<file path="src/rtl/port_pkg.sv">
// rtl/port_pkg.sv - shared port count, pointer width and FIFO status types
package port_pkg;

  // Number of ports for a given select width.
  function automatic int port_count(input int port_exp);
    return 1 << port_exp;
  endfunction

  // Pointer width: one extra wrap bit distinguishes full from empty.
  function automatic int ptr_w(input int depth);
    return $clog2(depth) + 1;
  endfunction

  typedef struct packed {
    logic full;
    logic empty;
  } fifo_status_t;

endpackage

</file>
<file path="src/rtl/port_fifo.sv">
// rtl/port_fifo.sv - show-ahead FIFO with wrap-bit pointers and unreset storage
module port_fifo
  import port_pkg::*;
#(
  parameter int DATA_W     = 16,
  parameter int FIFO_DEPTH = 4
) (
  input  logic              clk,
  input  logic              reset,
  input  logic              push,
  input  logic [DATA_W-1:0] push_data,
  input  logic              pop,
  output logic [DATA_W-1:0] head,
  output fifo_status_t      status
);

  localparam int PW = ptr_w(FIFO_DEPTH);
  localparam int AW = PW - 1;

  logic [DATA_W-1:0] mem [FIFO_DEPTH];
  logic [PW-1:0]     wr_ptr;
  logic [PW-1:0]     rd_ptr;
  logic              do_push;
  logic              do_pop;

  // Status from the pre-edge pointers; requests are gated so a push to a
  // full FIFO or a pop from an empty one never takes effect.
  always_comb begin
    status.empty = (wr_ptr == rd_ptr);
    status.full  = (wr_ptr[PW-1] != rd_ptr[PW-1]) && (wr_ptr[AW-1:0] == rd_ptr[AW-1:0]);
    do_push      = push && !status.full;
    do_pop       = pop && !status.empty;
  end

  assign head = mem[rd_ptr[AW-1:0]];

  // Pointer update; power-of-two depth lets the pointers wrap on their own.
  always_ff @(posedge clk or posedge reset) begin
    if (reset) begin
      wr_ptr <= '0;
      rd_ptr <= '0;
    end else begin
      if (do_push) wr_ptr <= wr_ptr + PW'(1);
      if (do_pop)  rd_ptr <= rd_ptr + PW'(1);
    end
  end

  // Storage is deliberately left out of reset.
  always_ff @(posedge clk) begin
    if (do_push) mem[wr_ptr[AW-1:0]] <= push_data;
  end

endmodule

</file>
<file path="src/rtl/port_hub.sv">
// rtl/port_hub.sv - CPU/external port hub with per-port RX/TX FIFOs; PORT_HUB_IRQ_EN adds irq and irq_mask
module port_hub
  import port_pkg::*;
#(
  parameter int DATA_W     = 16,
  parameter int PORT_EXP   = 2,
  parameter int FIFO_DEPTH = 4
) (
  input  logic                                              clk,
  input  logic                                              reset,
  input  logic                                              cpu_read,
  input  logic                                              cpu_write,
  input  logic [PORT_EXP-1:0]                               cpu_addr,
  input  logic [DATA_W-1:0]                                 cpu_d_in,
  output logic [DATA_W-1:0]                                 cpu_d_out,
  output logic                                              cpu_stall,
  input  logic [port_count(PORT_EXP)-1:0][DATA_W-1:0]       ext_d_in,
  input  logic [port_count(PORT_EXP)-1:0]                   ext_valid_in,
  output logic [port_count(PORT_EXP)-1:0]                   ext_ready_in,
  output logic [port_count(PORT_EXP)-1:0][DATA_W-1:0]       ext_d_out,
  output logic [port_count(PORT_EXP)-1:0]                   ext_valid_out,
  input  logic [port_count(PORT_EXP)-1:0]                   ext_ready_out,
  output logic [port_count(PORT_EXP)-1:0]                   port_inform_write,
  output logic [port_count(PORT_EXP)-1:0]                   port_inform_read
`ifdef PORT_HUB_IRQ_EN
  ,
  output logic                                              irq
`endif
);

  localparam int PORT_COUNT = port_count(PORT_EXP);

  fifo_status_t            rx_st   [PORT_COUNT];
  fifo_status_t            tx_st   [PORT_COUNT];
  logic [DATA_W-1:0]       rx_head [PORT_COUNT];
  logic [PORT_COUNT-1:0]   rx_pop;
  logic [PORT_COUNT-1:0]   tx_push;
  logic                    mask_wr;
  logic                    wr_ok;
  logic                    rd_ok;

  for (genvar p = 0; p < PORT_COUNT; p++) begin : g_port
    port_fifo #(.DATA_W(DATA_W), .FIFO_DEPTH(FIFO_DEPTH)) u_rx (
      .clk       (clk),
      .reset     (reset),
      .push      (ext_valid_in[p]),
      .push_data (ext_d_in[p]),
      .pop       (rx_pop[p]),
      .head      (rx_head[p]),
      .status    (rx_st[p])
    );

    port_fifo #(.DATA_W(DATA_W), .FIFO_DEPTH(FIFO_DEPTH)) u_tx (
      .clk       (clk),
      .reset     (reset),
      .push      (tx_push[p]),
      .push_data (cpu_d_in),
      .pop       (ext_ready_out[p]),
      .head      (ext_d_out[p]),
      .status    (tx_st[p])
    );

    assign ext_ready_in[p]  = !rx_st[p].full;
    assign ext_valid_out[p] = !tx_st[p].empty;
  end

  // CPU request decode: read and write are judged independently against
  // their own FIFO, and a stalled side produces no push or pop.
  always_comb begin
    mask_wr = 1'b0;
`ifdef PORT_HUB_IRQ_EN
    mask_wr = cpu_write && (cpu_addr == '1) && cpu_d_in[DATA_W-1];
`endif
    wr_ok     = cpu_write && !mask_wr && !tx_st[cpu_addr].full;
    rd_ok     = cpu_read && !rx_st[cpu_addr].empty;
    cpu_stall = (cpu_write && !mask_wr && tx_st[cpu_addr].full) ||
                (cpu_read && rx_st[cpu_addr].empty);
    tx_push           = '0;
    rx_pop            = '0;
    tx_push[cpu_addr] = wr_ok;
    rx_pop[cpu_addr]  = rd_ok;
  end

  // Read data capture and one-cycle accept strobes.
  always_ff @(posedge clk or posedge reset) begin
    if (reset) begin
      cpu_d_out         <= '0;
      port_inform_write <= '0;
      port_inform_read  <= '0;
    end else begin
      port_inform_write <= tx_push;
      port_inform_read  <= rx_pop;
      if (rd_ok) cpu_d_out <= rx_head[cpu_addr];
    end
  end

`ifdef PORT_HUB_IRQ_EN
  logic [PORT_COUNT-1:0] irq_mask;
  logic [PORT_COUNT-1:0] rx_nonempty;

  // Collect per-port RX occupancy for the interrupt.
  always_comb begin
    rx_nonempty = '0;
    for (int p = 0; p < PORT_COUNT; p++) rx_nonempty[p] = !rx_st[p].empty;
  end

  // Mask register and registered interrupt output.
  always_ff @(posedge clk or posedge reset) begin
    if (reset) begin
      irq_mask <= '0;
      irq      <= 1'b0;
    end else begin
      if (mask_wr) irq_mask <= cpu_d_in[PORT_COUNT-1:0];
      irq <= |(rx_nonempty & irq_mask);
    end
  end
`endif

endmodule
</file>
<file path="config.mk">
export PLATFORM = asap7
export DESIGN_NAME = port_hub
export DESIGN_NICKNAME = d
export VERILOG_FILES = /design/src/rtl/port_pkg.sv /design/src/rtl/port_fifo.sv /design/src/rtl/port_hub.sv
export SDC_FILE = /design/constraint.sdc
export NUM_CORES = 1
export LEC_CHECK = 0
export BUFFER_PORTS_ARGS = -buffer_cell BUFx3_ASAP7_75t_R
export CAP_MARGIN = 40
export CELL_PAD_IN_SITES_DETAIL_PLACEMENT = 1
export CELL_PAD_IN_SITES_GLOBAL_PLACEMENT = 1
export CORE_UTILIZATION = 53
export CORNER = TC
export CTS_CLUSTER_DIAMETER = 50
export CTS_CLUSTER_SIZE = 20
export DETAILED_ROUTE_END_ITERATION = 8
export GPL_ROUTABILITY_DRIVEN = 0
export PLACE_DENSITY = 0.93
export SLEW_MARGIN = 5
export SYNTH_ARGS = -nofsm -noshare
export SYNTH_HDL_FRONTEND = slang
export SYNTH_SLANG_ARGS = --single-unit
</file>
<file path="constraint.sdc">
# times in ps, capacitances in fF
create_clock -name clk -period 806 [get_ports clk]
set_clock_uncertainty 20 [all_clocks]
set_input_delay 120.9 -clock clk [delete_from_list [all_inputs] [get_ports clk]]
set_output_delay 120.9 -clock clk [all_outputs]
set_load 10 [all_outputs]
</file>
After elaboration in Yosys (flattened, before gate mapping):

Memories as Yosys holds them, arrays and structs flattened.
Index checks and enable logic that the tools add are counted.

* word-level logic and storage cells: 148
* bits in registers: 72
* input port bits: 94
* memories kept: 8
* output and inout port bits: 97
* memory bits (writable): 512

Memories
* g_port[0].u_rx.mem: words 4, bits a word 16, read ports 1, clocked after Yosys merged registers in 0, wr ports 1, RTL line port_fifo.sv:20 `logic [DATA_W-1:0] mem [FIFO_DEPTH];`
* g_port[0].u_tx.mem: words 4, bits a word 16, read ports 1, clocked after Yosys merged registers in 0, wr ports 1, RTL line port_fifo.sv:20
* g_port[1].u_rx.mem: words 4, bits a word 16, read ports 1, clocked after Yosys merged registers in 0, wr ports 1, RTL line port_fifo.sv:20
* g_port[1].u_tx.mem: words 4, bits a word 16, read ports 1, clocked after Yosys merged registers in 0, wr ports 1, RTL line port_fifo.sv:20
* g_port[2].u_rx.mem: words 4, bits a word 16, read ports 1, clocked after Yosys merged registers in 0, wr ports 1, RTL line port_fifo.sv:20
* g_port[2].u_tx.mem: words 4, bits a word 16, read ports 1, clocked after Yosys merged registers in 0, wr ports 1, RTL line port_fifo.sv:20
* 2 more memories

* add/subtract/negate cells: 16
* $lt $le $gt $ge: 3
* bitwise logic cells: 3
* reductions and logical operators: 48
* muxes and demuxes: 27
* equal/unequal tests: 24

Operator list (count)
* $add 3x1->3 const B: 16
* $bmux 16 s2: 1
* $mux 16: 2
* $logic_and 1x1->1: 29
* $eq 3x3->1: 8
* $mux 1: 19
* $logic_not 1->1: 18
* $eq 2x2->1: 8
* $and 4x4->4: 2
* $bmux 2 s2: 2
* $ne 1x1->1: 8
* $mux 2: 2
* $ge 3x3->1 const B: 1
* $lt 2x3->1 const B: 1
* $not 2->3: 1
* $demux 1 s2: 1
* $ge 2x1->1 const B: 1
* $logic_or 1x1->1: 1

Longest topological paths before layout:

Gate-level depths: netlist of run 1.

* word-level depth: 11
* mapped depth: 10

By module:

From an unflattened synthesis of run 1, not the netlist that was laid out.

* cells, all modules: 3386
* area total of the unflattened synthesis: 422.922 sq um

Modules (own cells, without submodules)
* port_fifo: area an instance 49.470 sq um, times used 8, cells each 394
* port_hub: area an instance 27.163 sq um, times used 1, cells each 234

Worst setup path before layout of run 1:

No wires, ideal clock.

* path kind: input-to-output
* start point: input port cpu_addr[0]
* end point: output port cpu_stall
* slack: 375.8 ps
* arrival time: 289.3 ps
* stages on the path: 5
* buffers on the path: 0
* required time: 665.1 ps
* path through: INVx1 -> AND4x1 -> NOR3x1 -> NOR2x1 -> AO32x1

* word-level cells in the longest chain between the ends: 6

Ends and longest elaborated chain
* start: declaration: RTL line port_hub.sv:13 `input logic [PORT_EXP-1:0] cpu_addr,`
* $not 2->3 (not written as such) (*): RTL line port_hub.sv:76, port_hub.sv:77
* $bmux 2 s2 (on tied branches): RTL line port_hub.sv:76, port_hub.sv:77
* $mux 2 (not written as such) or $mux 1 (tied branches) (2 in series): RTL line port_hub.sv:76, port_hub.sv:77
* $logic_and 1x1->1 (on tied branches): RTL line port_hub.sv:76, port_hub.sv:77
* $logic_or 1x1->1 (*): RTL line port_hub.sv:76 `cpu_stall = (cpu_write && !mask_wr && tx_st[cpu_addr].full) ||`
* end: declaration: RTL line port_hub.sv:16 `output logic cpu_stall,`

Mark *: on every way between the ends. The rest lies on a longest branch, timed or not. The select of a mux whose other input is x is not followed.

==> results of run 1 <==
[state kept, by name (all words and copies together), names as in the netlist]
register / cells
g_port.u_tx.mem: 256
port_inform_write: 4
cpu_d_out: 16
g_port.u_rx.rd_ptr: 12
g_port.u_rx.wr_ptr: 12
g_port.u_tx.wr_ptr: 12
g_port.u_tx.rd_ptr: 12
port_inform_read: 4
g_port.u_rx.mem: 256
[through the flow]
step | util | power [mW] | std cells | hold slack (ps) | area (um^2)
floorplan | - | 3.979 | 3228 | 43.34 | 405.5
global placement | 0.5477 | 4.257 | 3453 | 44.53 | 410.5
detailed placement | 0.5521 | 4.352 | 3461 | 44.85 | 413.8
CTS | 0.5693 | 4.957 | 3520 | 14.46 | 426.7
global route | 0.5693 | 5.092 | 3520 | 13.53 | 426.7
finish | 0.5693 | 4.958 | 3520 | 20.24 | 426.7
[cells in the mapped netlist (18+ instances only)]
library cell / number
XOR2x2: 22
DFFASRHQNx1: 72
BUFx3: 49
OR3x1: 56
OA211x2: 192
AND3x1: 308
AO21x1: 398
XNOR2x2: 42
BUFx6f: 22
AO21x2: 178
NOR2x1: 205
NAND2x1: 204
OA21x2: 169
BUFx2: 149
OR5x1: 19
AND2x2: 18
INVx1: 439
DFFHQNx1: 512
[placed cells by master (no fill, tap or decap), types with 3 or more instances in the layout]
| master | count |
|---|---|
| BUFx24 | 6 |
| OA211x2 | 192 |
| NOR2x2 | 3 |
| OR3x1 | 56 |
| OA21x2 | 169 |
| XNOR2x2 | 42 |
| NOR3x1 | 3 |
| OR2x2 | 14 |
| XNOR2x1 | 4 |
| NAND3x2 | 3 |
| AND2x4 | 6 |
| AND2x2 | 18 |
| BUFx16f | 34 |
| NAND2x2 | 16 |
| OR5x1 | 19 |
| AO21x1 | 398 |
| BUFx3 | 209 |
| TIEHIx1 | 72 |
| BUFx2 | 21 |
| NOR2x1 | 205 |
| DFFASRHQNx1 | 72 |
| AND4x1 | 9 |
| INVx1 | 438 |
| AO21x2 | 178 |
| XOR2x1 | 3 |
| DFFHQNx1 | 512 |
| BUFx8 | 5 |
| AND3x1 | 308 |
| XOR2x2 | 22 |
| NAND2x1 | 204 |
| AOI21x1 | 8 |
[worst max-delay path, cell delays in order (launching register included)]
cell and delay, ps:
DFFASRHQNx1 128, INVx1 97, OA211x2 74, AO21x1 30
BUFx3 34
[logic make-up after synthesis]
| kind of cell | count (synthesis) | synth area share |
|---|---|---|
| AOI/OAI and AO/OA | 951 | 0.2346 |
| xor gates and xnor gates | 71 | 0.02855 |
| buffers and inverters | 677 | 0.09929 |
| DFF | 584 | 0.4389 |
| other | 1 | 0.0001087 |
| and+or+nand+nor | 873 | 0.1986 |
[timing repair]
action | CTS | global route
endpoints found under the hold margin | 1 | 0
resized for setup | 0 | 0
hold buffers | 1 | 0
[area by class of cell]
type / instances / area share
Multi-Input combinational cell: 1895 / 0.4354
Sequential cell: 584 / 0.4139
Timing Repair Buffer: 219 / 0.05102
Inverter: 439 / 0.04504
Clock buffer: 57 / 0.02952
Tap cell: 253 / 0.01729
Tie cell: 72 / 0.007381
Clock inverter: 1 / 0.0005126
[routing by layer]
metal | part of all wire | track usage | vias up
M1 | - | - | 10514
M2 | 0.35 | 0.2931 | 15746
M3 | 0.51 | 0.2814 | 1631
M4 | 0.11 | 0.02313 | 189
M5 | 0.034 | 0.02988 | 0
M6 | 0 | 0 | 0
M7 | 0 | 0 | -
[path summary, 6_finish.rpt]
path / end / slack, ps / depth (start not counted)
max: ext_d_out[51] / 207 / 4
min: port_inform_read[0]$_DFF_PP0_ / 20 / 3
max reg2reg: g_port[0].u_tx.mem[2][14]$_DFFE_PP_ / 242 / 7
min reg2reg: g_port[3].u_tx.mem[3][4]$_DFFE_PP_ / 45 / 2
max in group asynchronous: port_inform_write[1]$_DFF_PP0_ / 604 / 5
min in group clk: g_port[3].u_rx.mem[2][0]$_DFFE_PP_ / 28 / 2
[power by group through the flow]
stage | Clock, mW | Sequential [mW] | Combinational [mW]
after global placement | 0 | 1.89 | 2.37
final | 0.619 | 1.88 | 2.46
after detailed placement | 0 | 1.90 | 2.45
after global routing | 0.642 | 1.90 | 2.55
after CTS | 0.619 | 1.88 | 2.46
after floorplan | 0 | 1.82 | 2.16
==> impl_metrics.tcl, run 1 <==
set metrics [dict create \
    initial_core_util 0.5368 \
    ant_nets 0 \
    fillCellCount 5213 \
    yosysTopAreaCell "DFFHQNx1" \
    hold_violations 0 \
    p_sw_frac 0.3924 \
    hpwlAfterDp_um 6529 \
    core.rowCount 101 \
    multiInputGateArea_um2 185.8 \
    critPathKind "reg2out" \
    cts_root_buf "BUFx8" \
    p_int_mw 3.012 \
    ys_seq_area_frac 0.4389 \
    cap_violations 0 \
    syn_area_per_cell_um2 0.1274 \
    cts_buffer_depth 3 \
    cts_setup_buffers 0 \
    pwr-share-seq 0.378 \
    vias_per_cell 7.977 \
    crit_start "g_port[3].u_tx.rd_ptr[0]$_DFFE_PP0P_" \
    worstReg2RegStart "g_port[0].u_tx.wr_ptr[1]$_DFFE_PP0P_" \
    clkTransAtPathRegs_ps 16 \
    drt-total-wl_um 9586 \
    yosys_warnings 1 \
    clkLatencyLatePin_ps 95 \
    cts_sinks 584 \
    post-route-drc-count 0 \
    first_iter_violations 644 \
    synth-seq-cells 584 \
    netlist_instances 3157 \
    worst_ep_required_time_ps 665 \
    vias 28080 \
    nets 3340 \
    period_minus_slack_ps 598.9 \
    htreeDepth 2 \
    fin_ws_ps 207.1 \
    p_switching_mw 1.945 \
    cts_buffers 35 \
    io_buffers 190 \
    tns_ps 0 \
    track_usage 0.1293 \
    vdd_ir_drop_max_v 0.007563 \
    synth.cell_area_um2 402.4 \
    cts_tree "built" \
    finalSetupViolations 0 \
    seq_area_um2 176.6 \
    first_pass_iters 4 \
    dpl_worst_slack_ps 239.7 \
    slew_headroom 0.2308 \
    grt_pass1_wl_um 14490 \
    drive_gt1_frac 0.2908 \
    combPwrFrac 0.497 \
    period_share 0.7431 \
    dr_wl_m3_um 4909 \
    arrival_ps 458 \
    crit_path_start_kind "flip-flop" \
    grt_overflow_total 0 \
    wl_m2_um 3344 \
    hold_class "in2async" \
    clockPowerShare 0.125 \
    fp.dieH_um 29.55 \
    area_delta_synth_final_pct 6.048 \
    die_x_um 29.55 \
    cellLeakagePower_nw 359.6 \
    synth_area_leaders "DFFHQNx1 (37%), AO21x1 (8.7%), DFFASRHQNx1 (6.8%)" \
    wl_m4_um 1009 \
    synth_ff_type "DFFHQNx1" \
    ioPinCount 191 \
    async_flop_share 0.1233 \
    grt_start_max_net_pins 54 \
    die-area_um2 873.3 \
    crit_path_end_kind "primary output" \
    synth_top_area_share 0.3711 \
    grt_setup_unrepaired "no" \
    wl_per_cell_um 2.723 \
    yosysUniqueCellTypes 40 \
    antennaDiodeCount 0 \
    powerDensity_nw_per_um2 11620 \
    core_um2 749.5 \
    slew_viol_final 0 \
    max_freq_mhz 1670 \
    worstMarginPinSlew_ps 246.1 \
    status "finished clean" \
    grt_pass1_vias 26692 \
    worstPathMaxFanout 18 \
]
(Power assumes the default switching activity.)
==> inputs of run 2 (changes only) <==
Settings changed: ABC_AREA set to 1, CORE_UTILIZATION 53 to 45, PLACE_DENSITY 0.93 to 0.84.
Clock period 806 ps to 485 ps, I/O delays scaled along.
==> run 2 against run 1 <==
Cell area increased by 14%. Via count increased by 6.5%. Clock power rose by 65%. Setup slack lost 190 ps. Critical path depth up 3. Synthesized area increased by 11%. Core utilization fell by 7.7 points. Non-clock buffer count is 204 higher. Critical path type unchanged. Highest routed layer unchanged.
==> impl_metrics.tcl, run 2 <==
set metrics [dict create \
    status "finished clean" \
    holdWs_ps 7.337 \
    fin_area_um2 484.8 \
    cts_tree "built" \
    nets 3798 \
    antennaDiodeCount 0 \
    track_usage 0.1074 \
    cts_buffers 35 \
    worstMarginPinSlew_ps 228.0 \
    cp_num_buf_inv 4 \
    path_cells "BUFx3 -> INVx3 -> BUFx6f -> AO21x1 -> AO21x1 -> NAND2x1 -> BUFx3" \
    slew_viol_final 0 \
    ioPinCount 191 \
    fin_ws_ps 16.38 \
    worst_ep_required_time_ps 392 \
    htreeDepth 2 \
    yosys_warnings 1 \
    powerDensity_nw_per_um2 18620 \
    grt_overflow_total 0 \
    async_flop_share 0.1233 \
    cp_top_family "buffers and inverters" \
    cts_buffer_depth 3 \
    dpl_worst_slack_ps 60.39 \
    synth_most_common_cell "AO21x1" \
    vdd_ir_drop_max_v 0.007211 \
    core.rowCount 116 \
    crit_path_end_kind "primary output" \
    worst_path_max_delay_cell "DFFASRHQNx1" \
    synth_area_leaders "DFFHQNx1 (33%), AO21x1 (13%), NAND3x1 (9.5%)" \
    vias_per_cell 7.452 \
    grt_pass1_vias 28551 \
    netlist_instances 3456 \
    hpwlAfterDp_um 6780 \
    drt-total-wl_um 10100 \
    cap_violations 0 \
    max_freq_mhz 2134 \
    wl_per_cell_um 2.516 \
    fp.dieH_um 33.49 \
    die_x_um 33.49 \
    grt_setup_unrepaired "no" \
    core_um2 984.3 \
    first_pass_iters 4 \
    worstPathMaxFanout 18 \
    post_dp_cell_area_um2 462.0 \
    dp.cells 3822 \
    area_delta_synth_final_pct 8.668 \
    cts_sinks 584 \
    crit_path_start_kind "flip-flop" \
    tns_ps 0 \
    layout_common_cells "AO21x1 (656), DFFHQNx1 (512), NAND2x1 (415)" \
    io_buffers 190 \
    initial_core_util 0.4532 \
    synth.cell_area_um2 446.1 \
    period_minus_slack_ps 468.6 \
    yosysUniqueCellTypes 25 \
    post-route-drc-count 0 \
    ant_nets 0 \
    arrival_ps 376 \
    clkTransAtPathRegs_ps 17 \
    fillCellCount 6458 \
    final_common_cell "AO21x1" \
    clkLatencyLatePin_ps 97 \
    synth-seq-cells 584 \
    grt_pass1_wl_um 15530 \
    drive_gt1_frac 0.1838 \
    ys_seq_area_frac 0.3959 \
    synth_ff_type "DFFHQNx1" \
    cellLeakagePower_nw 369.6 \
    die-area_um2 1121 \
    period_share 0.9662 \
    grt_start_max_net_pins 66 \
    synthTopCellsByCount "AO21x1 (656), DFFHQNx1 (512), NAND2x1 (415)" \
    syn_area_per_cell_um2 0.1291 \
    critPathKind "reg2out" \
    hold_class "in2reg" \
    total_power_mw 9.026 \
    slew_headroom 0.2876 \
    yosysTopAreaCell "DFFHQNx1" \
    hold_violations 0 \
    synth_top_area_share 0.3347 \
    finalSetupViolations 0 \
    first_iter_violations 467 \
    cpPeakStageDelay_ps 63 \
    fin_cells 4013 \
    vias 29905 \
    cts_root_buf "BUFx8" \
    cts_setup_buffers 0 \
    fin_util 0.4925 \
]
-- run 2: changes by cell type after synthesis, moves of 58 or more --
cell / change
NAND2x1: +211
OAI21x1: +358
AO21x2: -178
BUFx2: +58
INVx1: -74
NOR2x1: +74
AND3x1: -280
OA211x2: -192
OA21x2: -85
AO21x1: +258
NAND3x1: +264
-- run 2: final cells by class --
class / count / area [um^2] / share of cell area
clock inverter: 3 / 0.7436 / 0.001534
tap: 291 / 8.486 / 0.01750
clock buffer: 52 / 11.98 / 0.02472
timing repair buffer: 423 / 36.42 / 0.07513
sequential: 584 / 176.6 / 0.3643
multi-input combinational: 2222 / 231.2 / 0.4769
tie: 72 / 3.149 / 0.006497
inverter: 366 / 16.18 / 0.03339
-- run 2: cells by family (layout without fill, tap and decap cells) --
kind of cell              after synthesis  count (layout)  synth area share
AOI/OAI and AO/OA                    1118            1118            0.2468
and+or+nand+nor                      1035            1035            0.2466
buffers and inverters                 649             844           0.08576
DFF                                   584             584            0.3959
xor gates and xnor gates               69              69           0.02481
other                                   1              72        0.00009805
-- run 2: report_power, final --
part           leakage, nW  internal (mW)  total [mW]  switching (mW)
sequential             129           2.67        3.14           0.472
combinational          222           1.93        4.86            2.93
clock                 19.0          0.513        1.02           0.511
-- run 2: path summary, 6_finish.rpt --
kind | slack, ps | end | depth (start not counted) | startpoint
max | 16 | ext_d_out[16] | 7 | g_port[1].u_tx.rd_ptr[0]$_DFFE_PP0P_
min | 7 | g_port[2].u_rx.wr_ptr[0]$_DFFE_PP0P_ | 3 | ext_valid_in[2]
max reg2reg | 64 | cpu_d_out[6]$_DFFE_PP0P_ | 8 | g_port[2].u_rx.rd_ptr[0]$_DFFE_PP0P_
min reg2reg | 36 | cpu_d_out[7]$_DFFE_PP0P_ | 1 | cpu_d_out[7]$_DFFE_PP0P_
max in group asynchronous | 298 | g_port[2].u_rx.wr_ptr[1]$_DFFE_PP0P_ | 5 | reset
min in group asynchronous | 15 | port_inform_write[0]$_DFF_PP0_ | 4 | reset
-- run 2: what timing repair did --
| action | 4_1_cts | 5_1_grt |
|---|---|---|
| setup endpoints to repair | 51 | 37 |
| resized for setup | 6 | 4 |
| endpoints found under the hold margin | 280 | 0 |
| hold buffers | 136 | 0 |
| pin swaps | 0 | 0 |
| cloned | 0 | 0 |
-- run 2: metal layers --
layer | up-vias | GRT usage | wire [um]
M5 | 0 | 0.01738 | 234
M3 | 1226 | 0.2416 | 5391
M1 | 11578 | - | -
M2 | 16901 | 0.2436 | 3727
M4 | 200 | 0.01459 | 742
M6 | 0 | 0 | 0
M7 | - | 0 | 0
-- run 2: tightest hold or removal path, delay by kind of cell --
family / cells / cell delay, ps
buffers and inverters: 1 / 14
AND/OR/NAND/NOR: 1 / 24
XOR/XNOR: 1 / 27
